$ cat src/rtl/uart_pkg.sv
// Shared UART types: receive FSM state encoding and default frame geometry.
package uart_pkg;

    typedef enum logic [2:0] {
        IDLE,
        START,
        DATA,
        PARITY,
        STOP,
        RECOVER
    } rx_state_e;

    localparam int DEF_DATA_BITS  = 8;
    localparam int DEF_OVERSAMPLE = 16;

endpackage

$ cat src/rtl/uart_sync2.sv
// Two-flop synchroniser for an idle-high serial line; both flops preset to 1.
// Latency 2 clocks; no backpressure.
module uart_sync2 (
    input  logic baud_clk,
    input  logic reset,
    input  logic d,
    output logic q
);

    logic meta;

    always_ff @(posedge baud_clk or posedge reset) begin
        if (reset) begin
            meta <= 1'b1;
            q    <= 1'b1;
        end else begin
            meta <= d;
            q    <= meta;
        end
    end

endmodule

$ cat src/rtl/uart_rx_framer.sv
// UART receive framer: oversampled start qualify, mid-bit data sampling, stop check (parity with UART_RX_PARITY_EN).
// Latency: rx_valid ~2 + OVERSAMPLE/2 + (DATA_BITS+P+1)*OVERSAMPLE ticks after the start edge.
// Backpressure: rx_valid held until rx_ack; a frame arriving while still valid is dropped and flags overrun.
module uart_rx_framer
    import uart_pkg::*;
#(
    parameter int DATA_BITS  = DEF_DATA_BITS,
    parameter int OVERSAMPLE = DEF_OVERSAMPLE
) (
    input  logic                 baud_clk,
    input  logic                 reset,
    input  logic                 rx_in,
    input  logic                 rx_ack,
    input  logic                 parity_odd,
    output logic [DATA_BITS-1:0] rx_data,
    output logic                 rx_valid,
    output logic                 frame_err,
    output logic                 parity_err,
    output logic                 overrun,
    output logic                 busy
);

    localparam int TW = $clog2(OVERSAMPLE);
    localparam int BW = $clog2(DATA_BITS);
    localparam logic [TW-1:0] TICK_MID = TW'(OVERSAMPLE / 2 - 1);
    localparam logic [TW-1:0] TICK_END = TW'(OVERSAMPLE - 1);
    localparam logic [BW-1:0] BIT_LAST = BW'(DATA_BITS - 1);

    rx_state_e            state;
    logic [TW-1:0]        tick;
    logic [BW-1:0]        bit_idx;
    logic [DATA_BITS-1:0] shift_reg;
    logic                 rx_s;
    logic                 stop_sample;
    logic                 commit;

    uart_sync2 u_sync (
        .baud_clk (baud_clk),
        .reset    (reset),
        .d        (rx_in),
        .q        (rx_s)
    );

    assign stop_sample = (state == STOP) && (tick == TICK_END);
    // A frame lands if the holding register is free or being freed this very tick.
    assign commit      = stop_sample && (!rx_valid || rx_ack);

    always_ff @(posedge baud_clk or posedge reset) begin
        if (reset) begin
            state     <= IDLE;
            tick      <= '0;
            bit_idx   <= '0;
            shift_reg <= '0;
            rx_data   <= '0;
            rx_valid  <= 1'b0;
            frame_err <= 1'b0;
            overrun   <= 1'b0;
            busy      <= 1'b0;
        end else begin
            tick <= (tick == TICK_END) ? '0 : tick + 1'b1;

            if (rx_ack && rx_valid) begin
                rx_valid <= 1'b0;
                overrun  <= 1'b0;
            end

            if (commit) begin
                rx_data   <= shift_reg;
                frame_err <= ~rx_s;
                rx_valid  <= 1'b1;
            end else if (stop_sample) begin
                overrun <= 1'b1;
            end

            case (state)
                IDLE: begin
                    tick <= '0;
                    if (!rx_s) begin
                        state <= START;
                        busy  <= 1'b1;
                    end
                end
                START: begin
                    if (tick == TICK_MID) begin
                        tick <= '0;
                        if (!rx_s) begin
                            state   <= DATA;
                            bit_idx <= '0;
                        end else begin
                            state <= IDLE;
                            busy  <= 1'b0;
                        end
                    end
                end
                DATA: begin
                    if (tick == TICK_END) begin
                        shift_reg <= {rx_s, shift_reg[DATA_BITS-1:1]};
                        bit_idx   <= bit_idx + 1'b1;
                        if (bit_idx == BIT_LAST) begin
`ifdef UART_RX_PARITY_EN
                            state <= PARITY;
`else
                            state <= STOP;
`endif
                        end
                    end
                end
                PARITY: begin
                    if (tick == TICK_END)
                        state <= STOP;
                end
                STOP: begin
                    if (tick == TICK_END) begin
                        state <= rx_s ? IDLE : RECOVER;
                        busy  <= ~rx_s;
                    end
                end
                RECOVER: begin
                    // Line held low past the stop bit: wait for idle before hunting a new start.
                    tick <= '0;
                    if (rx_s) begin
                        state <= IDLE;
                        busy  <= 1'b0;
                    end
                end
                default: begin
                    state <= IDLE;
                    busy  <= 1'b0;
                end
            endcase
        end
    end

`ifdef UART_RX_PARITY_EN
    logic par_mis;

    always_ff @(posedge baud_clk or posedge reset) begin
        if (reset) begin
            par_mis    <= 1'b0;
            parity_err <= 1'b0;
        end else begin
            if (state == PARITY && tick == TICK_END)
                par_mis <= (^shift_reg) ^ rx_s ^ parity_odd;
            if (commit)
                parity_err <= par_mis;
        end
    end
`else
    logic unused_parity_odd;

    assign unused_parity_odd = parity_odd;
    assign parity_err        = 1'b0;
`endif

endmodule

$ cat config.mk
export PLATFORM = asap7
export DESIGN_NAME = uart_rx_framer
export DESIGN_NICKNAME = d
export VERILOG_FILES = /design/src/rtl/uart_pkg.sv /design/src/rtl/uart_sync2.sv /design/src/rtl/uart_rx_framer.sv
export SDC_FILE = /design/constraint.sdc
export NUM_CORES = 1
export LEC_CHECK = 0
export ABC_AREA = 1
export BUFFER_PORTS_ARGS = -buffer_cell BUFx4_ASAP7_75t_R
export CAP_MARGIN = 20
export CORE_UTILIZATION = 53
export CORNER = BC
export CTS_BUF_LIST = BUFx16f_ASAP7_75t_R
export CTS_CLUSTER_SIZE = 28
export DETAILED_ROUTE_END_ITERATION = 10
export PLACE_DENSITY_LB_ADDON = 0.08
export SLEW_MARGIN = 20
export SYNTH_ARGS = -nofsm -noshare
export SYNTH_HDL_FRONTEND = slang
export SYNTH_SLANG_ARGS = --single-unit
$ cat constraint.sdc
# times in ps, capacitances in fF
create_clock -name baud_clk -period 170 [get_ports baud_clk]
set_input_delay 25.5 -clock baud_clk [delete_from_list [all_inputs] [get_ports baud_clk]]
set_output_delay 25.5 -clock baud_clk [all_outputs]
set_load 10 [all_outputs]
After elaboration in Yosys (flattened, before gate mapping). Index checks and enable logic that the tools add are counted.

Multiplexer cells: 27. Reductions and logical operators: 14. Equality and inequality tests: 16. Add/subtract/negate cells: 2. Bitwise logic cells: 2.

Operator list (number): 2-to-1 mux 3 bit (11); case mux 3 bit (6 select lines) (1); != test 2 bit (second input constant) (6); == test 3 bit (second input constant) (3); 2-to-1 mux 1 bit (9); 2-to-1 mux 4 bit (2); case mux 4 bit (2 select lines) (1); AND reduction 4 bit (2); AND reduction 7 bit (1); == test 3 x 2 -> 1 bit (second input constant) (2); case mux 3 bit (2 select lines) (1); case mux 1 bit (5 select lines) (1); adder 4 x 1 -> 4 bit (second input constant) (1); == test 4 x 3 -> 1 bit (second input constant) (1); == test 4 bit (second input constant) (1); != test 2 x 1 -> 1 bit (second input constant) (2); nonzero test 2 bit (2); OR reduction 2 bit (2); adder 3 x 1 -> 3 bit (second input constant) (1); == test 3 x 1 -> 1 bit (second input constant) (1); logical AND 1 bit (3); logical NOT 3 bit (1); 2-to-1 mux 2 bit (1); NOT 1 bit (2); 3 further kinds (3).

Logic and storage cells: 72. Register bits: 32. Output and inout port bits: 13.

Depth between registers and ports, before layout. Gate-level depths: netlist (run 1).

Depth in word-level cells: 4. Mapped depth: 8. Mapped depth without buffers: 8.

By module. From an unflattened synthesis (run 1), not the netlist that was laid out.

Cells, all modules: 182. Area, all modules: 25.209 µm².

Modules (own cells, without submodules): uart_rx_framer (area an instance 24.188 µm², times used 1, cells each 176, seq. area each 11.372 µm²); uart_sync2 (area an instance 1.021 µm², times used 1, cells each 6, seq. area each 0.758 µm²).

Worst setup path after synthesis (run 1). No wires, ideal clock.

Path type: register to register. From: register rx_valid. To: register rx_data[0]. Setup slack: -7.9 ps. Arrival: 163.2 ps. Cell stages (with the launch flop): 7. Data required time: 155.2 ps. Setup time: 14.8 ps. Cells stage by stage: DFFASRHQNx1 INVx1 NAND2x1 AND3x2 BUFx12f BUFx12f OA21x2.

Longest elaborated chain between the ends: 3.

RTL lines: from (decl) (line uart_rx_framer.sv:16) `output logic rx_valid,`; from (signal assigned) (line uart_rx_framer.sv:55) `rx_valid <= 1'b0;`; from (signal assigned) (line uart_rx_framer.sv:63) `rx_valid <= 1'b0;`; from (signal assigned) (line uart_rx_framer.sv:70) `rx_valid <= 1'b1;`; logical NOT 1 bit (line uart_rx_framer.sv:46) `assign commit = stop_sample && (!rx_valid || rx_ack);`; logical OR 1 bit (line uart_rx_framer.sv:46); logical AND 1 bit (line uart_rx_framer.sv:46); to (signal assigned) (line uart_rx_framer.sv:68) `rx_data <= shift_reg;`; to (decl) (line uart_rx_framer.sv:15) `output logic [DATA_BITS-1:0] rx_data,`.

Every way passes these cells. A chain may end at the register's enable or synchronous reset.

Final worst setup path (run 1).
From: register tick[0]. To: register rx_data[0].

Longest elaborated chain between the ends: 3.

RTL lines: from (decl) (line uart_rx_framer.sv:30) `logic [TW-1:0] tick;`; from (signal assigned) (line uart_rx_framer.sv:60) `tick <= (tick == TICK_END) ? '0 : tick + 1'b1;`; == test 4 bit (line uart_rx_framer.sv:44) `assign stop_sample = (state == STOP) && (tick == TICK_END);`; logical AND 1 bit (line uart_rx_framer.sv:44); logical AND 1 bit (line uart_rx_framer.sv:46).

Every way passes these cells.

==> results.yml, run 1 <==
timing:
  tightest_slew_ps: 80.1
  fmax_ghz: 5.99
  min_period_ps: 167
  rsz0062_at_grt: "yes"
  relSlewSlack_pct: 75.0
  fin_skew_ps: 2.18
  hold_ws_ps: 10.6
  maxSlewViolCount: 0
  setup_violations: 0
  hold_viol: 0
  finalCritPeriodShare_pct: 98.2
  fin_setup_tns_ps: 0
grt:
  m3_usage_pct: 13.7
  grt_pass1_vias: 1535
  grt_util_m2_pct: 12.9
  grt_pass1_wl_um: 643
  grtUsagem4_pct: 2.57
  gr-total-overflow: 0
  grt_usage_pct: 6.46
  grt_start_max_net_pins: 22
  gr-max-usage-layer: "M3"
routing:
  post_drt_wl_per_cell_um: 1.27
  vias: 1607
  viasPerCell: 5.34
  drt_iter0_drc: 26
  wl_um: 382
  ant_nets: 0
  dr.pass1.iters: 2
  drc: 0
setup_path:
  crit_chain: "NOR2x2 -> NAND2x2 -> INVx4 -> AND3x2 -> BUFx6f -> NAND2x2 -> OA21x2"
  path_buf_inv: 2
  endpoint_kind: "flip-flop"
  worstPathArrival_ps: 184
  criticalPathCategory: "flip-flop to flip-flop"
  cp_max_fo: 10
  worstPathRequired_ps: 187
  crit_slowest_cell: "DFFASRHQNx1"
  start_kind: "flip-flop"
  crit_top_cell: "NAND2x2"
  path_delay_family: "simple AND/OR/NAND/NOR gates"
  slowest_delay_ps: 47
status:
  status: "completed"
clock_network:
  cts_root_buf: "BUFx16f"
  clock_sinks: 32
  cts.htree.levels: 2
  clockBufferDepth: 2
  clk_pin_slew_ps: 8
  cts_tree: "done"
  numCtsBuffers: 5
  clock_latency_ps: 31
finish:
  area_growth_pct: 29.3
  nets: 255
  stdcell_area_um2: 33.1
  layout_common_cells: "35 x INVx1, 32 x DFFASRHQNx1, 32 x TIEHIx1, 24 x NOR2x1, 19 x NAND2x1"
  antenna_cells: 0
  regArea_um2: 12.1
  layout-drive-gt1-share_pct: 30.3
  multi_input_area_um2: 10.9
  layout_commonest_cell: "INVx1"
  utilization_pct: 70.9
  n_fill_cell: 243
placed_design:
  globalplace.congestion: 0.521
  dpl_cell_area_um2: 30.7
  port_buffers: 15
  hpwl_um: 294
job:
  drv_cap: 0
power_and_ir_drop:
  leakagePower_nw: 19.4
  pwr_density_cell_nw_per_um2: 43400
  ir_worst_vdd_v: 0.00910
  power.total_mw: 1.44
logic_synthesis:
  syn_avg_cell_area_um2: 0.142
  synth_area_um2: 25.6
  synth_cell_types: 26
  ys_ff_latch: 32
  syn_inst: 180
  async_flop_share_pct: 100
  seq_area_frac_synth_pct: 47.4
  yosysWarnings: 1
  ys.flop_type: "DFFASRHQNx1"
floorplan:
  initial_utilization_pct: 54.8
  die-area_um2: 80.1
  core_um2: 46.7
  die_y_um: 8.95
  ios: 18
  rows: 25
  die_w_um: 8.95
hold_path:
  hold_class: "input port to flip-flop"
-- power breakdown --
part / switching, mW / internal [mW] / total [mW] / leakage, nW
Sequential: 0.0567 / 0.316 / 0.373 / 3.57
Combinational: 0.393 / 0.277 / 0.670 / 14.1
Clock: 0.122 / 0.271 / 0.393 / 1.70
-- per-layer routing --
layer	up-vias	routed length, um
M1	648	-
M2	887	132
M3	60	210
M4	12	29
M5	0	9
M6	0	0
M7	-	0
-- final timing paths --
kind                              from           end  slack, ps  depth (start not counted)
max                            tick[0]    rx_data[0]          3                          7
min                              rx_in   u_sync.meta         11                          2
max reg2reg                    tick[0]    rx_data[0]          3                          7
min reg2reg                u_sync.meta      u_sync.q         33                          1
max in group asynchronous        reset    rx_data[2]         99                          3
min in group asynchronous        reset  shift_reg[6]         18                          2
-- cell families (layout without fill, tap and decap cells) --
group	count (synthesis)	after routing	synth area share, %
simple gates	64	64	25.6
buf+inv	43	83	9.97
compound gates	37	37	15.4
flops	32	32	47.4
other cells	2	33	0.342
xor+xnor	2	2	1.25
-- through the flow --
stage / cells / worst slack (ps)
after global routing: 301 / -1.44
after detailed placement: 287 / 4.19
after floorplan: 211 / -6.00
after global placement: 287 / 5.67
after CTS: 296 / 2.27
final: 301 / 3.11
-- synthesized netlist by cell type (3+ instances only) --
master / count / share of area (%)
NOR2x2: 6 / 3.4
NAND2x1: 19 / 6.5
INVx2: 4 / 0.91
NAND2x2: 4 / 2.3
INVx1: 34 / 5.8
OAI21x1: 9 / 4.1
DFFASRHQNx1: 32 / 47
AOI21x1: 3 / 1.4
NOR2x1: 24 / 8.2
NAND3x1: 4 / 2.5
AO21x2: 8 / 3.2
AO21x1: 13 / 4.4
-- repair_timing --
action	CTS	global route
setup endpoints to repair	0	16
setup buffers	0	5
hold buffers	1	0
endpoints found under the hold margin	1	0
resized for setup	0	2
-- area by class of cell --
cell class                      count  area share [%]
Sequential cell                    32            36.7
Multi-Input combinational cell    103            33.0
Timing Repair Buffer               36            10.8
Inverter                           39            5.51
Clock buffer                        5            4.85
Tap cell                           50            4.41
Tie cell                           33            4.36
Clock inverter                      3           0.441
-- worst reg2reg max path: cells and delay by family (launching register included) --
kind | cells | stage delay (ps)
AOI/OAI and AO/OA | 1 | 17
buffers and inverters | 2 | 26
and+or+nand+nor | 4 | 63
DFF | 1 | 47
Power figures use the tool's default switching activity.
==> inputs of run 2 (changes only) <==
MAX_ROUTING_LAYER = M5   (was default)
==> run 2 against run 1 <==
Net effect: clock power barely moved; cell area increased by 0.62%; critical path type unchanged; combinational power increased by 2%; die area stayed put; power is 0.93% higher.
==> results.yml, run 2 (same netlist as run 1, synthesis figures left out) <==
status:
  status: "completed"
placed_design:
  dpl_cell_area_um2: 30.7
  hpwl_um: 292
  dp_cells: 287
  globalplace.congestion: 0.558
  port_buffers: 15
  dp_worst_setup_slack_ps: 4.27
timing:
  maxSlewViolCount: 0
  hold_viol: 0
  fin_skew_ps: 2.18
  min_period_ps: 167
  fmax_ghz: 6.00
  hold_ws_ps: 10.6
  relSlewSlack_pct: 74.4
  fin_setup_tns_ps: 0
  setup_violations: 0
  finalCritPeriodShare_pct: 98.1
  rsz0062_at_grt: "yes"
  tightest_slew_ps: 81.9
  setup_ws_ps: 3.29
setup_path:
  start_kind: "flip-flop"
  worstPathRequired_ps: 187
  cp_max_fo: 10
  criticalPathCategory: "flip-flop to flip-flop"
  worstPathArrival_ps: 184
  endpoint_kind: "flip-flop"
  r2r.worst_path.cells: 7
routing:
  vias: 1569
  wl_um: 371
  wl_m2_um: 139
  wl_m3_um: 197
  wl_m4_um: 24
  drt_iter0_drc: 23
  post_drt_wl_per_cell_um: 1.23
  ant_nets: 0
  viasPerCell: 5.20
  dr.pass1.iters: 4
  drc: 0
grt:
  grt_usage_pct: 8.46
  grt_pass1_wl_um: 646
  gr-total-overflow: 0
  grt_pass1_vias: 1514
  grt_start_max_net_pins: 22
finish:
  layout-drive-gt1-share_pct: 31.3
  antenna_cells: 0
  nets: 256
  layout_common_cells: "34 x INVx1, 32 x DFFASRHQNx1, 32 x TIEHIx1, 24 x NOR2x1, 19 x NAND2x1"
  regArea_um2: 12.1
  layout_commonest_cell: "INVx1"
  stdcell_area_um2: 33.3
  n_fill_cell: 244
  utilization_pct: 71.3
  layout.cells.non_filler: 302
  multi_input_area_um2: 11.1
  area_growth_pct: 30.1
floorplan:
  ios: 18
  initial_utilization_pct: 54.8
  rows: 25
  die_y_um: 8.95
  die_w_um: 8.95
  die-area_um2: 80.1
  core_um2: 46.7
hold_path:
  holdPathStages: 2
  hold_class: "input port to flip-flop"
power_and_ir_drop:
  pwr_density_cell_nw_per_um2: 43500
  power.total_mw: 1.45
  leakagePower_nw: 19.5
  ir_worst_vdd_v: 0.0107
clock_network:
  clockBufferDepth: 2
  clock_sinks: 32
  cts.htree.levels: 2
  numCtsBuffers: 5
  clk_pin_slew_ps: 8
  cts_root_buf: "BUFx16f"
  clock_latency_ps: 31
  cts_tree: "done"
job:
  drv_cap: 0
run 2: per-layer routing:
layer	vias up	track usage, %	share of wire, %
M1	650	-	-
M2	855	13.6	37
M3	53	13.4	53
M4	11	2.26	6.5
M5	0	2.47	2.4
M6	0	-	0
M7	-	-	0
run 2: worst max-delay path: stages (launching register included):
cell         delay, ps
DFFASRHQNx1         47
NOR2x2              18
NAND2x2             20
INVx4                7
AND3x2              14
BUFx6f              16
NAND2x2              8
OA21x2              17
run 2: final timing paths:
path                                   from           to  slack (ps)
worst max-delay path                tick[0]   rx_data[0]           3
worst min-delay path                  rx_in  u_sync.meta          11
worst max register to register      tick[0]   rx_data[0]           3
worst min register to register  u_sync.meta     u_sync.q          33
max in group asynchronous             reset   bit_idx[1]          98
min in group asynchronous             reset    frame_err          17
run 2: what timing repair did:
item                                    CTS  global route
hold buffers                              1             0
endpoints found under the setup margin    0            15
hold endpoints to repair                  1             0
setup buffers                             0             6
gates resized for setup                   0             3
run 2: area by class of cell:
class	instances	share of cell area, %
Sequential cell	32	36.4
Tie cell	33	4.34
Timing Repair Buffer	37	10.9
Tap cell	50	4.38
Multi-Input combinational cell	103	33.2
Clock inverter	3	0.438
Clock buffer	5	4.82
Inverter	39	5.52
run 2: where the power goes:
| group | total [mW] | switching (mW) | internal [mW] | leakage (nW) |
|---|---|---|---|---|
| Combinational | 0.684 | 0.398 | 0.286 | 14.3 |
| Clock | 0.393 | 0.121 | 0.271 | 1.70 |
| Sequential | 0.373 | 0.0568 | 0.316 | 3.57 |
| Total | 1.45 | 0.576 | 0.873 | 19.5 |
==> inputs of run 3 (changes only) <==
CORE_UTILIZATION = 55   (was 53)
PLACE_DENSITY = 0.75   (was default)
PLACE_DENSITY_LB_ADDON = default   (was 0.08)
clock period = 200 ps   (was 170 ps; I/O delays follow)
==> run 3 against run 2 <==
Net effect: non-clock buffer count down 20; sequential power down 12%; die area down 2.8%; routed wire length down 1.6%; global-route usage up 0.17 points; clock skew down 0.20 ps; combinational power down 29%; maximum frequency down 12%; first-iteration DRC count down 61%; core utilization down 0.28 points; largest cell class unchanged; highest routed layer unchanged.
==> results.yml, run 3 (same netlist as run 1, synthesis figures left out) <==
placed_design:
  globalplace.congestion: 0.527
  dp_cells: 272
  port_buffers: 15
  hpwl_um: 286
  dpl_cell_area_um2: 29.3
  dp_worst_setup_slack_ps: 14.9
setup_path:
  path_delay_family: "simple AND/OR/NAND/NOR gates"
  criticalPathCategory: "flip-flop to flip-flop"
  slowest_delay_ps: 54
  start_kind: "flip-flop"
  path_buf_inv: 2
  cp_max_fo: 18
  crit_slowest_cell: "DFFASRHQNx1"
  endpoint_kind: "flip-flop"
  worstPathRequired_ps: 216
  crit_chain: "INVx2 -> AND3x2 -> AND2x4 -> NOR2x2 -> NOR2x2 -> INVx2 -> OAI21x1"
  worstPathArrival_ps: 205
timing:
  min_period_ps: 189
  maxSlewViolCount: 0
  setup_violations: 0
  hold_viol: 0
  fin_setup_tns_ps: 0
  fmax_ghz: 5.30
  tightest_slew_ps: 69.2
  finalCritPeriodShare_pct: 94.3
  hold_ws_ps: 3.49
  fin_skew_ps: 1.98
  setup_ws_ps: 11.4
  rsz0062_at_grt: "no"
  relSlewSlack_pct: 78.4
clock_network:
  cts_hold_buffers: 0
  clock_sinks: 32
  clk_pin_slew_ps: 8
  cts_setup_buffers: 0
  numCtsBuffers: 5
  cts_resized: 0
  cts_root_buf: "BUFx16f"
  clock_latency_ps: 31
  cts.htree.levels: 2
  cts_tree: "done"
  clockBufferDepth: 2
grt:
  gr-total-overflow: 0
  grt_start_max_net_pins: 21
  grt_pass1_wl_um: 646
  grt_pass1_vias: 1526
  grt_usage_pct: 8.63
routing:
  vias: 1481
  dr.pass1.iters: 2
  ant_nets: 0
  post_drt_wl_per_cell_um: 1.30
  drt_iter0_drc: 9
  wl_m2_um: 134
  wl_m3_um: 199
  viasPerCell: 5.29
  wl_m4_um: 22
  wl_um: 365
  drc: 0
job:
  drv_cap: 0
status:
  status: "completed"
floorplan:
  initial_utilization_pct: 58.5
  die_y_um: 8.82
  die-area_um2: 77.8
  core_um2: 43.7
  rows: 24
  ios: 18
  die_w_um: 8.82
finish:
  layout.cells.non_filler: 280
  stdcell_area_um2: 31.1
  layout_commonest_cell: "INVx1"
  layout-drive-gt1-share_pct: 25.0
  antenna_cells: 0
  area_growth_pct: 21.5
  nets: 236
  layout_common_cells: "34 x INVx1, 32 x DFFASRHQNx1, 32 x TIEHIx1, 24 x NOR2x1, 19 x NAND2x1"
  n_fill_cell: 223
power_and_ir_drop:
  leakagePower_nw: 17.2
  pwr_density_cell_nw_per_um2: 37100
  ir_worst_vdd_v: 0.00886
hold_path:
  hold_class: "input port to flip-flop"
[run 3: area by class of cell]
cell class	instances	area (um2)	area share, %
clock buffer	5	1.60	5.16
clock inverter	3	0.175	0.563
inverter	39	1.81	5.82
multi-input combinational	103	10.8	34.8
sequential	32	12.1	39.0
tap	48	1.40	4.50
tie	33	1.44	4.64
timing repair buffer	17	1.71	5.49
[run 3: final timing paths]
path	start	endpoint	slack, ps	depth (start not counted)
hold reg to reg	u_sync.meta	u_sync.q	33	1
min in group asynchronous	reset	rx_data[4]	23	3
setup reg to reg	state[1]	bit_idx[1]	11	7
max in group asynchronous	reset	u_sync.meta	140	3
setup / recovery	state[1]	bit_idx[1]	11	7
hold / removal	rx_in	u_sync.meta	3	1
[run 3: metal layers]
metal	GRT usage (%)	up-vias	part of all wire (%)
M3	14.4	53	55
M2	13.2	807	37
M1	-	610	-
M5	2.23	0	2.2
M4	2.34	11	6.0
M6	-	0	0
M7	-	-	0
[run 3: where the power goes]
group          total [mW]  switching, mW  internal [mW]
sequential          0.329         0.0601          0.268
combinational       0.488          0.306          0.181
clock               0.338          0.106          0.231
total                1.15          0.473          0.681
[run 3: through the flow]
step | power, mW | utilization, %
4_1_cts | 1.16 | 71.1
2_1_floorplan | 0.755 | -
6_report | 1.15 | 71.1
5_1_grt | 1.19 | 71.1
3_5_place_dp | 0.820 | 67.0
3_3_place_gp | 0.811 | 67.0
[run 3: worst reg2reg max path, delay by kind of cell (launching register included)]
family                 cells  stage delay, ps
and+or+nand+nor            4              87
buffers and inverters      2              24
AOI/OAI and AO/OA          1               9
DFF                        1              54
